[src/rtl/hex_seq_pkg.sv]
// Shared state encoding and rate helper for the hex sequencer control block.
package hex_seq_pkg;

    typedef enum logic [1:0] {
        ST_IDLE  = 2'd0,
        ST_RUN   = 2'd1,
        ST_PAUSE = 2'd2,
        ST_STEP  = 2'd3
    } state_t;

    localparam int unsigned RATE_W  = 2;
    localparam int unsigned LIMIT_W = 16;

    // Prescaler terminal count: 2^(4*rate)-1, i.e. 1/16/256/4096 cycles per advance.
    function automatic logic [LIMIT_W-1:0] rate_limit(input logic [RATE_W-1:0] rate);
        return LIMIT_W'((32'd1 << {rate, 2'b00}) - 32'd1);
    endfunction

endpackage

[src/rtl/hex_seq_ctrl_sync2_edge.sv]
// Two-flop synchronizer with a rising-edge detect on the synchronized level.
module sync2_edge (
    input  logic clk,
    input  logic reset_n,
    input  logic d,
    output logic q,
    output logic rise
);

    logic meta;
    logic q_d;

    always_ff @(posedge clk or negedge reset_n) begin
        if (!reset_n) begin
            meta <= 1'b0;
            q    <= 1'b0;
            q_d  <= 1'b0;
        end else begin
            meta <= d;
            q    <= meta;
            q_d  <= q;
        end
    end

    assign rise = q & ~q_d;

endmodule

[src/rtl/hex_seq_ctrl.sv]
// Sequence index controller: run/pause/single-step FSM driving a wrapping index
// through a rate prescaler, with wrap pulse and saturating lap count.
module hex_seq_ctrl
    import hex_seq_pkg::*;
#(
    parameter int unsigned DEPTH = 32,
    parameter int unsigned IDX_W = 5,
    parameter int unsigned PRE_W = 12
) (
    input  logic             clk,
    input  logic             reset_n,
    input  logic             run,
    input  logic             step,
    input  logic             dir,
    input  logic             clr,
    input  logic [1:0]       rate,
    output logic [IDX_W-1:0] index,
    output logic             adv,
    output logic             wrap,
    output logic [7:0]       laps,
    output logic             blank,
    output logic [1:0]       state
);

    localparam logic [IDX_W-1:0] IDX_LAST = IDX_W'(DEPTH - 1);

    logic run_s, step_s, dir_s, clr_s;
    logic run_r, step_r, dir_r, clr_r;
    logic unused_sync;

    sync2_edge u_sync_run  (.clk(clk), .reset_n(reset_n), .d(run),  .q(run_s),  .rise(run_r));
    sync2_edge u_sync_step (.clk(clk), .reset_n(reset_n), .d(step), .q(step_s), .rise(step_r));
    sync2_edge u_sync_dir  (.clk(clk), .reset_n(reset_n), .d(dir),  .q(dir_s),  .rise(dir_r));
    sync2_edge u_sync_clr  (.clk(clk), .reset_n(reset_n), .d(clr),  .q(clr_s),  .rise(clr_r));

    // Only the step edge is consumed; the other detectors stay for uniformity.
    assign unused_sync = run_r ^ dir_r ^ clr_r ^ step_s;

    state_t           st_q, st_d;
    logic [PRE_W-1:0] pre_q, pre_d;
    logic [PRE_W-1:0] limit;
    logic [1:0]       rate_q;
    logic             rate_chg;
    logic             do_adv;
    logic             at_edge;
    logic [IDX_W-1:0] idx_d;

    assign limit    = PRE_W'(rate_limit(rate_q));
    assign rate_chg = (rate_q != rate);

    always_comb begin
        st_d   = st_q;
        pre_d  = pre_q;
        do_adv = 1'b0;
        if (clr_s) begin
            st_d  = ST_IDLE;
            pre_d = '0;
        end else begin
            unique case (st_q)
                ST_IDLE, ST_PAUSE: begin
                    if (run_s) begin
                        st_d = ST_RUN;
                    end else if (step_r) begin
                        st_d = ST_STEP;
                    end
                end
                ST_RUN: begin
                    if (!run_s) begin
                        st_d = ST_PAUSE;
                    end else if (!rate_chg) begin
                        if (pre_q == limit) begin
                            pre_d  = '0;
                            do_adv = 1'b1;
                        end else begin
                            pre_d = pre_q + PRE_W'(1);
                        end
                    end
                end
                ST_STEP: begin
                    do_adv = 1'b1;
                    st_d   = run_s ? ST_RUN : ST_PAUSE;
                end
                default: st_d = ST_IDLE;
            endcase
            // A rate change restarts the count in any state and suppresses that cycle's tick.
            if (rate_chg) begin
                pre_d = '0;
            end
        end
    end

    always_comb begin
        at_edge = dir_s ? (index == IDX_LAST) : (index == '0);
        if (dir_s) begin
            idx_d = at_edge ? '0 : index + IDX_W'(1);
        end else begin
            idx_d = at_edge ? IDX_LAST : index - IDX_W'(1);
        end
    end

    always_ff @(posedge clk or negedge reset_n) begin
        if (!reset_n) begin
            st_q   <= ST_IDLE;
            pre_q  <= '0;
            rate_q <= '0;
            index  <= '0;
            adv    <= 1'b0;
            wrap   <= 1'b0;
            laps   <= '0;
        end else begin
            st_q   <= st_d;
            pre_q  <= pre_d;
            rate_q <= rate;
            adv    <= do_adv;
            wrap   <= do_adv & at_edge;
            if (clr_s) begin
                index <= '0;
                laps  <= '0;
            end else if (do_adv) begin
                index <= idx_d;
                if (at_edge && (laps != 8'hFF)) begin
                    laps <= laps + 8'd1;
                end
            end
        end
    end

    assign blank = (st_q == ST_IDLE);
    assign state = st_q;

endmodule

[config.mk]
export PLATFORM = ihp-sg13g2
export DESIGN_NAME = hex_seq_ctrl
export DESIGN_NICKNAME = d
export VERILOG_FILES = /design/src/rtl/hex_seq_pkg.sv /design/src/rtl/hex_seq_ctrl_sync2_edge.sv /design/src/rtl/hex_seq_ctrl.sv
export SDC_FILE = /design/constraint.sdc
export NUM_CORES = 1
export LEC_CHECK = 0
export BUFFER_PORTS_ARGS = -buffer_cell sg13g2_buf_2
export CAP_MARGIN = 20
export CORE_MARGIN = 22
export CORE_UTILIZATION = 25
export DETAILED_ROUTE_END_ITERATION = 6
export GPL_TIMING_DRIVEN = 0
export SLEW_MARGIN = 5
export SYNTH_ARGS = -nofsm -noshare
export SYNTH_HDL_FRONTEND = slang
export SYNTH_SLANG_ARGS = --single-unit
[constraint.sdc]
create_clock -name clk -period 2.31 [get_ports clk]
set_input_delay 0.1155 -clock clk [delete_from_list [all_inputs] [get_ports clk]]
set_output_delay 0.1155 -clock clk [all_outputs]
set_load 0.005 [all_outputs]
==> run_results.csv, run 1 <==
group,metric,value,unit
timing,period_needed,1611,ps
detailed_routing,wirelength,6.349,mm
run,drv_cap,0,
cts,path_clk_slew,40,ps
power_and_ir_drop,leakagePower,634.7,nW
critical_path,crit_buf_inv,2,
floorplan,core_area,0.01406,mm²
placement,dp.cells,236,
yosys,syn_avg_cell_area,18.43,µm²
grt,gr-total-overflow,0,
grt,grt_pass1_wl,10.45,mm
critical_path,startpoint,"pre_q[4]$_DFFE_PN0P_",
grt,first_global_vias,1701,
power_and_ir_drop,seqPwrFrac,72.4,%
yosys,synthCells,197,
cts,cts_root_buf,"buf_4",
floorplan,initial_core_util,25.82,%
min_path,hold_path_depth,0,
floorplan,dieHeight,164.5,µm
power_and_ir_drop,p_switching,0.1947,mW
critical_path,worstSetupStartpointType,"register",
grt,grt_antenna_before_repair,0,
critical_path,critPathArrivalTime,1720,ps
critical_path,cp-end-kind,"register",
yosys,yosysSeqAreaShare,53.98,%
critical_path,crit_chain,"nand4_1, mux2_1, or4_2, buf_8, buf_1, a21oi_2, mux2_1",
cells_and_area,instances_no_fill,251,
cells_and_area,drive_gt1_share,17.53,%
detailed_routing,dr.pass1.iters,4,
critical_path,cp.required,2420,ps
critical_path,crit_top_cell,"mux2_1",
timing,drv_fanout,0,
detailed_routing,avgViaCountPerCell,6.179,
power_and_ir_drop,vdd_drop_max,2549,µV
cells_and_area,design_area,0.004188,mm²
cells_and_area,fin_nets,261,
critical_path,critical-path-max-stage-delay,310,ps
yosys,ys.flop_type,"dfrbpq_1",
detailed_routing,post-route-drc-count,0,
critical_path,path_max_fanout,8,
critical_path,crit_family,"simple AND/OR/NAND/NOR gates",
cts,htree_levels,3,
floorplan,nWellTaps,0,
min_path,min_path_type,"register to register",
critical_path,r2r-end,"index[1]$_DFFE_PN0P_",
detailed_routing,dr_total_vias,1551,
power_and_ir_drop,internal_power,1.118,mW
critical_path,regToRegSetupSlack,700,ps
yosys,synth_seq_cells,40,
floorplan,row_count,31,
detailed_routing,ant_nets,0,
grt,grt_max_degree,9,
placement,dpl_cell_area,0.003959,mm²
cts,postCtsSetupRepairBufs,0,
timing,worst_pin_slew,355.9,ps
timing,slew_viol_final,0,
cells_and_area,antennaDiodeCount,0,
critical_path,slowest_stage,"or4_2",
cts,cts_buffers,9,
critical_path,rr_worst_depth,7,
timing,clock.fmax,620.8,MHz
cts,cts_tree,"built",
timing,setup_viol,0,
power_and_ir_drop,combPwrFrac,5.2,%
placement,numPortBuffers,25,
yosys,synth_nets,205,
floorplan,die_w,164.5,µm
timing,skew,4.888,ps
grt,grt_usage,3.526,%
cts,clk_path_buf_depth,2,
floorplan,ios,26,
yosys,ys_warn_count,1,
timing,finalCritPeriodShare,69.74,%
critical_path,critPathKind,"register to register",
critical_path,r2r_start,"pre_q[4]$_DFFE_PN0P_",
cells_and_area,syn2layout_area_growth,15.34,%
placement,globalplace.congestion,0.4912,
power_and_ir_drop,p_clk_share,22.4,%
timing,slew-limit-headroom,85.81,%
min_path,whs_endpoint,"u_sync_clr.q$_DFF_PN0_",
timing,hold_violations,0,
detailed_routing,drt-initial-drc-count,66,
power_and_ir_drop,powerDensity,313.6,mW/mm²
timing,rsz0062_at_grt,"false",
detailed_routing,routedWlPerCell,25.29,µm
min_path,worstHoldStart,"u_sync_clr.meta$_DFF_PN0_",
placement,dp_hpwl,4.841,mm
yosys,ys_types,28,
outcome,outcome,"finished clean",
yosys,netlist_area,0.003631,mm²
cts,cts.sinks,40,
floorplan,die_area,0.02706,mm²
timing,timing.setup.tns,0,ps
power_and_ir_drop,switching_share,14.83,%
cts,clock_latency,230,ps
==> cell usage after synthesis (all sizes together) (6+ instances only) <==
library cell	instances	area (µm²)
and2	7	63.50
a21oi	14	165.1
buf	7	68.95
xor2	9	130.6
nor2b	12	108.9
mux2	12	217.7
nand2	11	79.83
nand3b	8	101.6
nor2	28	203.2
dfrbpq	40	1960
nand3	6	54.43
==> metal layers <==
layer | vias up | GRT usage, % | routed length (µm) | share of wire [%]
Metal3 | 8 | 5.896 | 2994 | 47
Metal5 | - | 0 | 0 | 0
Metal4 | 0 | 0.1031 | 54 | 0.85
Metal1 | 835 | - | - | -
Metal2 | 708 | 8.404 | 3300 | 52
==> flip-flops by register name, indices dropped and copies added, names as in the netlist <==
signal / count
u_sync_dir.q: 1
wrap: 1
rate_q: 2
u_sync_run.meta: 1
u_sync_step.meta: 1
u_sync_step.q_d: 1
state: 2
u_sync_clr.meta: 1
pre_q: 12
u_sync_dir.meta: 1
adv: 1
u_sync_clr.q: 1
laps: 8
index: 5
u_sync_step.q: 1
u_sync_run.q: 1
==> layout make-up <==
class / count / area, µm²
fillers: 941 / 9874
flip-flops and latches: 40 / 1960
multi-input cells: 146 / 1580
repair buffers: 45 / 426.4
clock buffers: 9 / 130.6
plain buffers: 7 / 68.95
inverters: 4 / 21.77
==> layout by cell type, fill, tap and decap left out, types with 4 or more instances in the layout <==
cell and count:
and2_1 7, nor2_1 28, nand2_1 11, a21oi_2 7, dlygate4sd3_1 6, nand4_1 5, a22oi_1 4, dfrbpq_1 40
buf_4 9, a21oi_1 7, xor2_1 9, mux2_1 12, nor3_1 5, nor4_1 5, nor2b_1 12, buf_2 26
buf_1 19, nand3b_1 8, nand3_1 6, inv_1 4
==> cell families (layout without fill, tap and decap cells) <==
kind of cell	count (synthesis)	count (layout)	share of synthesized area [%]
and+or+nand+nor	100	100	25.74
DFF	40	40	53.98
AOI/OAI and AO/OA	22	22	6.993
xor gates and xnor gates	12	12	4.798
muxes	12	12	5.997
buffers and inverters	11	65	2.499
==> worst max path at each step <==
stage,to,cells after the start
after global placement,laps[3]$_DFFE_PN0P_,6
after global routing,laps[3]$_DFFE_PN0P_,7
after floorplan,laps[1]$_DFFE_PN0P_,6
after detailed placement,index[1]$_DFFE_PN0P_,7
final,index[1]$_DFFE_PN0P_,7
after CTS,index[1]$_DFFE_PN0P_,7
==> repair_timing <==
item | CTS | global route
gates resized for setup | 0 | 0
hold endpoints to repair | 6 | 0
hold buffers | 6 | 0
==> per-stage QoR <==
step                hold slack (ps)  setup WS, ps  util (%)  power [mW]
floorplan                     147.7          1036         -      0.9921
global placement              185.0         936.0     27.43       1.018
detailed placement            185.6         705.8     28.15       1.025
CTS                           195.5         692.9     29.78       1.326
global route                  198.9         604.9     29.78       1.359
finish                        193.6         699.1     29.78       1.313
==> worst register-to-register path: stages, from the launching register on <==
cell and delay, ps:
dfrbpq_1 250, nand4_1 190, mux2_1 190, or4_2 310, buf_8 100, buf_1 170, a21oi_2 120, mux2_1 170
==> power groups by stage <==
stage | combinational, mW | clock, mW | sequential, mW
2_1_floorplan | 0.0319 | 0 | 0.960
3_3_place_gp | 0.0570 | 0 | 0.961
3_5_place_dp | 0.0636 | 0 | 0.961
4_1_cts | 0.0700 | 0.305 | 0.950
5_1_grt | 0.0768 | 0.332 | 0.951
6_report | 0.0687 | 0.294 | 0.951
No activity file was read; power rests on OpenSTA's default activity.
==> inputs of run 2 (changes only) <==
Clock period 2.31 ns to 1.5 ns, I/O delays scaled along.
==> run 2 against run 1 <==
Net effect:
- critical path depth unchanged
- design area grew 0.95%
- maximum frequency is 14% higher
- clock-buffer cell count unchanged
- wire length rose by 2.2%
- hold slack got worse by 16 ps
- first-iteration DRC count down 1.5%
- clock power is 55% higher
- utilization rose by 0.28 points
- combinational power rose by 56%
- sequential power grew 54%
==> run_results.csv, run 2 (synthesized netlist as in run 1, its figures left out) <==
group,metric,value,unit
placement,globalplace.congestion,0.4912,
timing,setup_viol,0,
grt,grt_usage,3.567,%
cells_and_area,largest_reg_flops,12,
power_and_ir_drop,leakagePower,631.5,nW
grt,gr-total-overflow,0,
cells_and_area,fin_nets,265,
critical_path,path_max_fanout,8,
detailed_routing,avgViaCountPerCell,6.196,
critical_path,crit_chain,"or4_1, mux2_1, or4_2, buf_8, buf_4, a21oi_2, mux2_1",
critical_path,critPathKind,"register to register",
cells_and_area,drive_gt1_share,18.43,%
grt,grt_pass1_wl,10.56,mm
cells_and_area,reg.largest.list,"pre_q: 12 flops, laps: 8 flops, index: 5 flops",
timing,worst_pin_slew,353.3,ps
timing,timing.setup.tns,0,ps
placement,dp_hpwl,4.841,mm
critical_path,worstSetupStartpointType,"register",
cts,cts_tree,"built",
cells_and_area,top_register,"pre_q",
grt,grt_max_degree,9,
cells_and_area,syn2layout_area_growth,16.44,%
cts,cts_root_buf,"buf_4",
detailed_routing,drt-initial-drc-count,65,
floorplan,initial_core_util,25.82,%
cts,htree_levels,3,
critical_path,critical-path-max-stage-delay,280,ps
detailed_routing,dr_total_vias,1580,
critical_path,crit_top_cell,"mux2_1",
placement,numPortBuffers,25,
timing,slew_viol_final,0,
critical_path,crit_buf_inv,2,
cells_and_area,antennaDiodeCount,0,
floorplan,row_count,31,
critical_path,crit_family,"simple AND/OR/NAND/NOR gates",
cts,path_clk_slew,40,ps
timing,skew,4.911,ps
floorplan,nWellTaps,0,
cts,clk_path_buf_depth,2,
floorplan,dieHeight,164.5,µm
cells_and_area,final_cell_mix,"dfrbpq_1 (38), nor2_1 (28), buf_2 (26)",
timing,hold_violations,0,
cells_and_area,final_common_cell,"dfrbpq_1",
detailed_routing,dr.pass1.iters,4,
critical_path,slowest_stage,"or4_2",
detailed_routing,ant_nets,0,
floorplan,die_area,0.02706,mm²
power_and_ir_drop,vdd_drop_max,3919,µV
timing,clock.fmax,705.1,MHz
detailed_routing,post-route-drc-count,0,
placement,dp.cells,236,
cts,clock_latency,230,ps
cts,cts.sinks,40,
detailed_routing,routedWlPerCell,25.45,µm
timing,period_needed,1418,ps
power_and_ir_drop,powerDensity,479.3,mW/mm²
grt,first_global_vias,1719,
timing,drv_fanout,0,
grt,grt_antenna_before_repair,0,
critical_path,critPathArrivalTime,1530,ps
min_path,min_path_type,"primary input to async pin",
cells_and_area,instances_no_fill,255,
cts,cts_buffers,9,
floorplan,die_w,164.5,µm
timing,slew-limit-headroom,85.91,%
timing,finalCritPeriodShare,94.54,%
floorplan,core_area,0.01406,mm²
critical_path,cp.required,1610,ps
critical_path,cp-end-kind,"register",
outcome,outcome,"finished clean",
floorplan,ios,26,
detailed_routing,wirelength,6.490,mm
run,drv_cap,0,
==> run 2: cell type report <==
class                   count  area, µm²
flip-flops and latches     40       1963
fillers                   945       9834
multi-input cells         146       1580
clock buffers               9      130.6
repair buffers             49      462.7
inverters                   4      21.77
plain buffers               7      68.95
==> run 2: through the flow <==
step | util [%] | hold slack [ps] | total power, mW | instance area [µm²] | worst slack (ps)
after global placement | 27.43 | 166.8 | 1.568 | 3857 | 126.0
after global routing | 30.06 | 177.4 | 2.094 | 4228 | -7.561
after CTS | 29.92 | 179.4 | 2.042 | 4208 | 4.295
after detailed placement | 28.15 | 166.3 | 1.579 | 3959 | -104.2
after floorplan | - | 107.2 | 1.528 | 3631 | 226.5
final | 30.06 | 177.4 | 2.026 | 4228 | 81.83
==> run 2: timing repair <==
action                                  in CTS  in global routing
hold buffers                                 6                  0
endpoints found under the setup margin       6                  6
setup buffers                                2                  2
hold endpoints to repair                     6                  0
resized for setup                            3                  1
pin swaps                                    1                  2
==> run 2: path summary, 6_finish.rpt <==
| path | slack (ps) | start | cells after the start | to |
|---|---|---|---|---|
| min in group clk | 200 | u_sync_run.meta$_DFF_PN0_ | 0 | u_sync_run.q$_DFF_PN0_ |
| min | 180 | reset_n | 2 | pre_q[4]$_DFFE_PN0P_ |
| min reg2reg | 200 | u_sync_run.meta$_DFF_PN0_ | 0 | u_sync_run.q$_DFF_PN0_ |
| max reg2reg | 80 | pre_q[5]$_DFFE_PN0P_ | 7 | index[1]$_DFFE_PN0P_ |
| max | 80 | pre_q[5]$_DFFE_PN0P_ | 7 | index[1]$_DFFE_PN0P_ |
| max in group asynchronous | 1000 | reset_n | 3 | u_sync_step.q_d$_DFF_PN0_ |
==> run 2: power by group <==
group / internal (mW) / total (mW) / switching (mW)
sequential: 1.45 / 1.46 / 0.0114
clock: 0.220 / 0.455 / 0.235
combinational: 0.0500 / 0.107 / 0.0567
total: 1.72 / 2.03 / 0.303
==> run 2: metal layers <==
metal   GRT usage [%]  routed length [µm]  vias to the layer above
Metal1              -                   -                      841
Metal2          8.610                3415                      727
Metal3          5.883                3004                       12
Metal4         0.1031                  70                        0
Metal5              0                   0                        -
==> inputs of run 3 (changes only) <==
Settings changed: SYNTH_HIERARCHICAL from default to 1.
==> run 3 against run 2 <==
Net effect:
- cell count up 0.78%
- die area decreased by 2.7%
- maximum frequency shrank 2.6%
- clock-buffer cell count stayed put
- synthesized cell count fell by 4.1%
- design area rose by 1.1%
- combinational power increased by 24%
==> run_results.csv, run 3 <==
group,metric,value,unit
outcome,outcome,"finished clean",
cells_and_area,instances_no_fill,257,
cts,htree_levels,3,
grt,grt_pass1_wl,10.09,mm
placement,dp.cells,228,
power_and_ir_drop,powerDensity,479.6,mW/mm²
cells_and_area,largest_reg_flops,12,
critical_path,regToRegSetupSlack,40,ps
detailed_routing,post-route-drc-count,0,
yosys,syn_avg_cell_area,18.51,µm²
cells_and_area,antennaDiodeCount,0,
timing,period_needed,1456,ps
floorplan,initial_core_util,25.28,%
critical_path,slowest_stage,"or4_1",
cts,clk_path_buf_depth,2,
critical_path,crit_chain,"or4_1, mux2_1, nor4_2, buf_2, a21oi_2, buf_2, buf_8, or3_1, a21oi_2",
floorplan,nWellTaps,0,
cells_and_area,post-route-util,30.88,%
timing,hold_violations,0,
detailed_routing,avgViaCountPerCell,6.183,
cells_and_area,final_common_cell,"dfrbpq_1",
timing,slew-limit-headroom,89.79,%
power_and_ir_drop,p_switching,0.3117,mW
floorplan,core_area,0.01384,mm²
grt,gr-total-overflow,0,
floorplan,ios,26,
timing,clock.fmax,686.6,MHz
grt,grt_antenna_before_repair,0,
grt,grt_usage,3.441,%
cells_and_area,final_cell_mix,"dfrbpq_1 (36), buf_2 (29), buf_1 (27)",
critical_path,crit_family,"simple AND/OR/NAND/NOR gates",
timing,rsz0062_at_grt,"true",
power_and_ir_drop,vdd_drop_max,4238,µV
placement,globalplace.congestion,0.4822,
grt,first_global_vias,1584,
cells_and_area,reg.largest.list,"pre_q: 12 flops, laps: 8 flops, index: 5 flops",
power_and_ir_drop,combPwrFrac,6.5,%
run,drv_cap,0,
floorplan,dieHeight,162.3,µm
timing,drv_fanout,0,
critical_path,crit_buf_inv,3,
power_and_ir_drop,seqPwrFrac,71.5,%
floorplan,die_w,162.3,µm
cts,cts.sinks,40,
timing,finalCritPeriodShare,97.09,%
detailed_routing,dr_total_vias,1589,
min_path,min_path_type,"primary input to async pin",
cells_and_area,syn2layout_area_growth,22.15,%
yosys,synth_nets,197,
cells_and_area,fin_nets,267,
critical_path,worstSetupStartpointType,"register",
critical_path,critPathKind,"register to register",
timing,worst_pin_slew,255.9,ps
cts,cts_tree,"built",
detailed_routing,drt-initial-drc-count,83,
grt,grt_max_degree,9,
timing,skew,5.223,ps
cells_and_area,top_register,"pre_q",
power_and_ir_drop,switching_share,15.21,%
detailed_routing,ant_nets,0,
placement,numPortBuffers,25,
cts,cts_root_buf,"buf_4",
critical_path,cp-end-kind,"register",
power_and_ir_drop,leakagePower,616.1,nW
power_and_ir_drop,internal_power,1.737,mW
placement,dp_hpwl,4.712,mm
critical_path,path_max_fanout,8,
critical_path,cp.required,1600,ps
floorplan,row_count,31,
detailed_routing,wirelength,6.343,mm
power_and_ir_drop,p_clk_share,22.0,%
detailed_routing,routedWlPerCell,24.68,µm
timing,setup_viol,0,
cells_and_area,drive_gt1_share,22.96,%
critical_path,critical-path-max-stage-delay,210,ps
cts,clock_latency,230,ps
yosys,synthCells,189,
floorplan,die_area,0.02634,mm²
critical_path,critPathArrivalTime,1550,ps
detailed_routing,dr.pass1.iters,4,
timing,slew_viol_final,0,
yosys,ys_warn_count,7,
cts,path_clk_slew,40,ps
cts,cts_buffers,9,
yosys,netlist_area,0.003498,mm²
==> run 3: path summary, 6_finish.rpt <==
path / start / end / cells after the start
min: reset_n / rate_q[0]$_DFF_PN0_ / 2
min reg2reg: u_sync_step/meta$_DFF_PN0_ / u_sync_step/q$_DFF_PN0_ / 0
min in group clk: u_sync_step/meta$_DFF_PN0_ / u_sync_step/q$_DFF_PN0_ / 0
max in group asynchronous: reset_n / pre_q[1]$_DFFE_PN0P_ / 4
max reg2reg: pre_q[1]$_DFFE_PN0P_ / index[3]$_DFFE_PN0P_ / 9
max: pre_q[1]$_DFFE_PN0P_ / index[3]$_DFFE_PN0P_ / 9
==> run 3: repair_timing <==
item / in CTS / in global routing
setup buffers: 5 / 9
gates resized for setup: 4 / 17
pin swaps: 4 / 15
hold buffers: 6 / 0
hold endpoints to repair: 6 / 0
setup endpoints to repair: 16 / 14
gates cloned: 0 / 0
==> run 3: per-layer routing <==
| layer | track usage (%) | wire [µm] | vias to the layer above |
|---|---|---|---|
| Metal5 | 0 | 0 | - |
| Metal4 | 0 | 163 | 0 |
| Metal3 | 5.062 | 2715 | 32 |
| Metal2 | 9.215 | 3464 | 725 |
| Metal1 | - | - | 832 |
==> run 3: area by class of cell <==
cell class / instances / area (µm²)
Buffer: 7 / 85.28
Inverter: 7 / 38.10
Multi-Input combinational cell: 135 / 1464
Timing Repair Buffer: 59 / 587.9
Clock buffer: 9 / 130.6
Sequential cell: 40 / 1967
Fill cell: 926 / 9564
==> run 3: power by group through the flow <==
stage	Combinational, mW	Sequential [mW]	Clock (mW)
finish	0.133	1.47	0.451
detailed placement	0.107	1.48	0
CTS	0.119	1.46	0.464
global placement	0.0953	1.48	0
global route	0.147	1.46	0.506
floorplan	0.0544	1.48	0
==> run 3: stage by stage <==
| step | power (mW) | setup WS, ps | TNS (ps) | hold slack [ps] | instance area, µm² |
|---|---|---|---|---|---|
| finish | 2.049 | 43.60 | 0 | 194.4 | 4273 |
| global route | 2.118 | -54.38 | -146.3 | 197.7 | 4273 |
| CTS | 2.047 | 0.7334 | 0 | 196.3 | 4106 |
| detailed placement | 1.587 | -259.7 | -2431 | 166.8 | 3827 |
| global placement | 1.576 | -7.493 | -7.493 | 167.3 | 3725 |
| floorplan | 1.533 | 107.8 | 0 | 107.2 | 3498 |
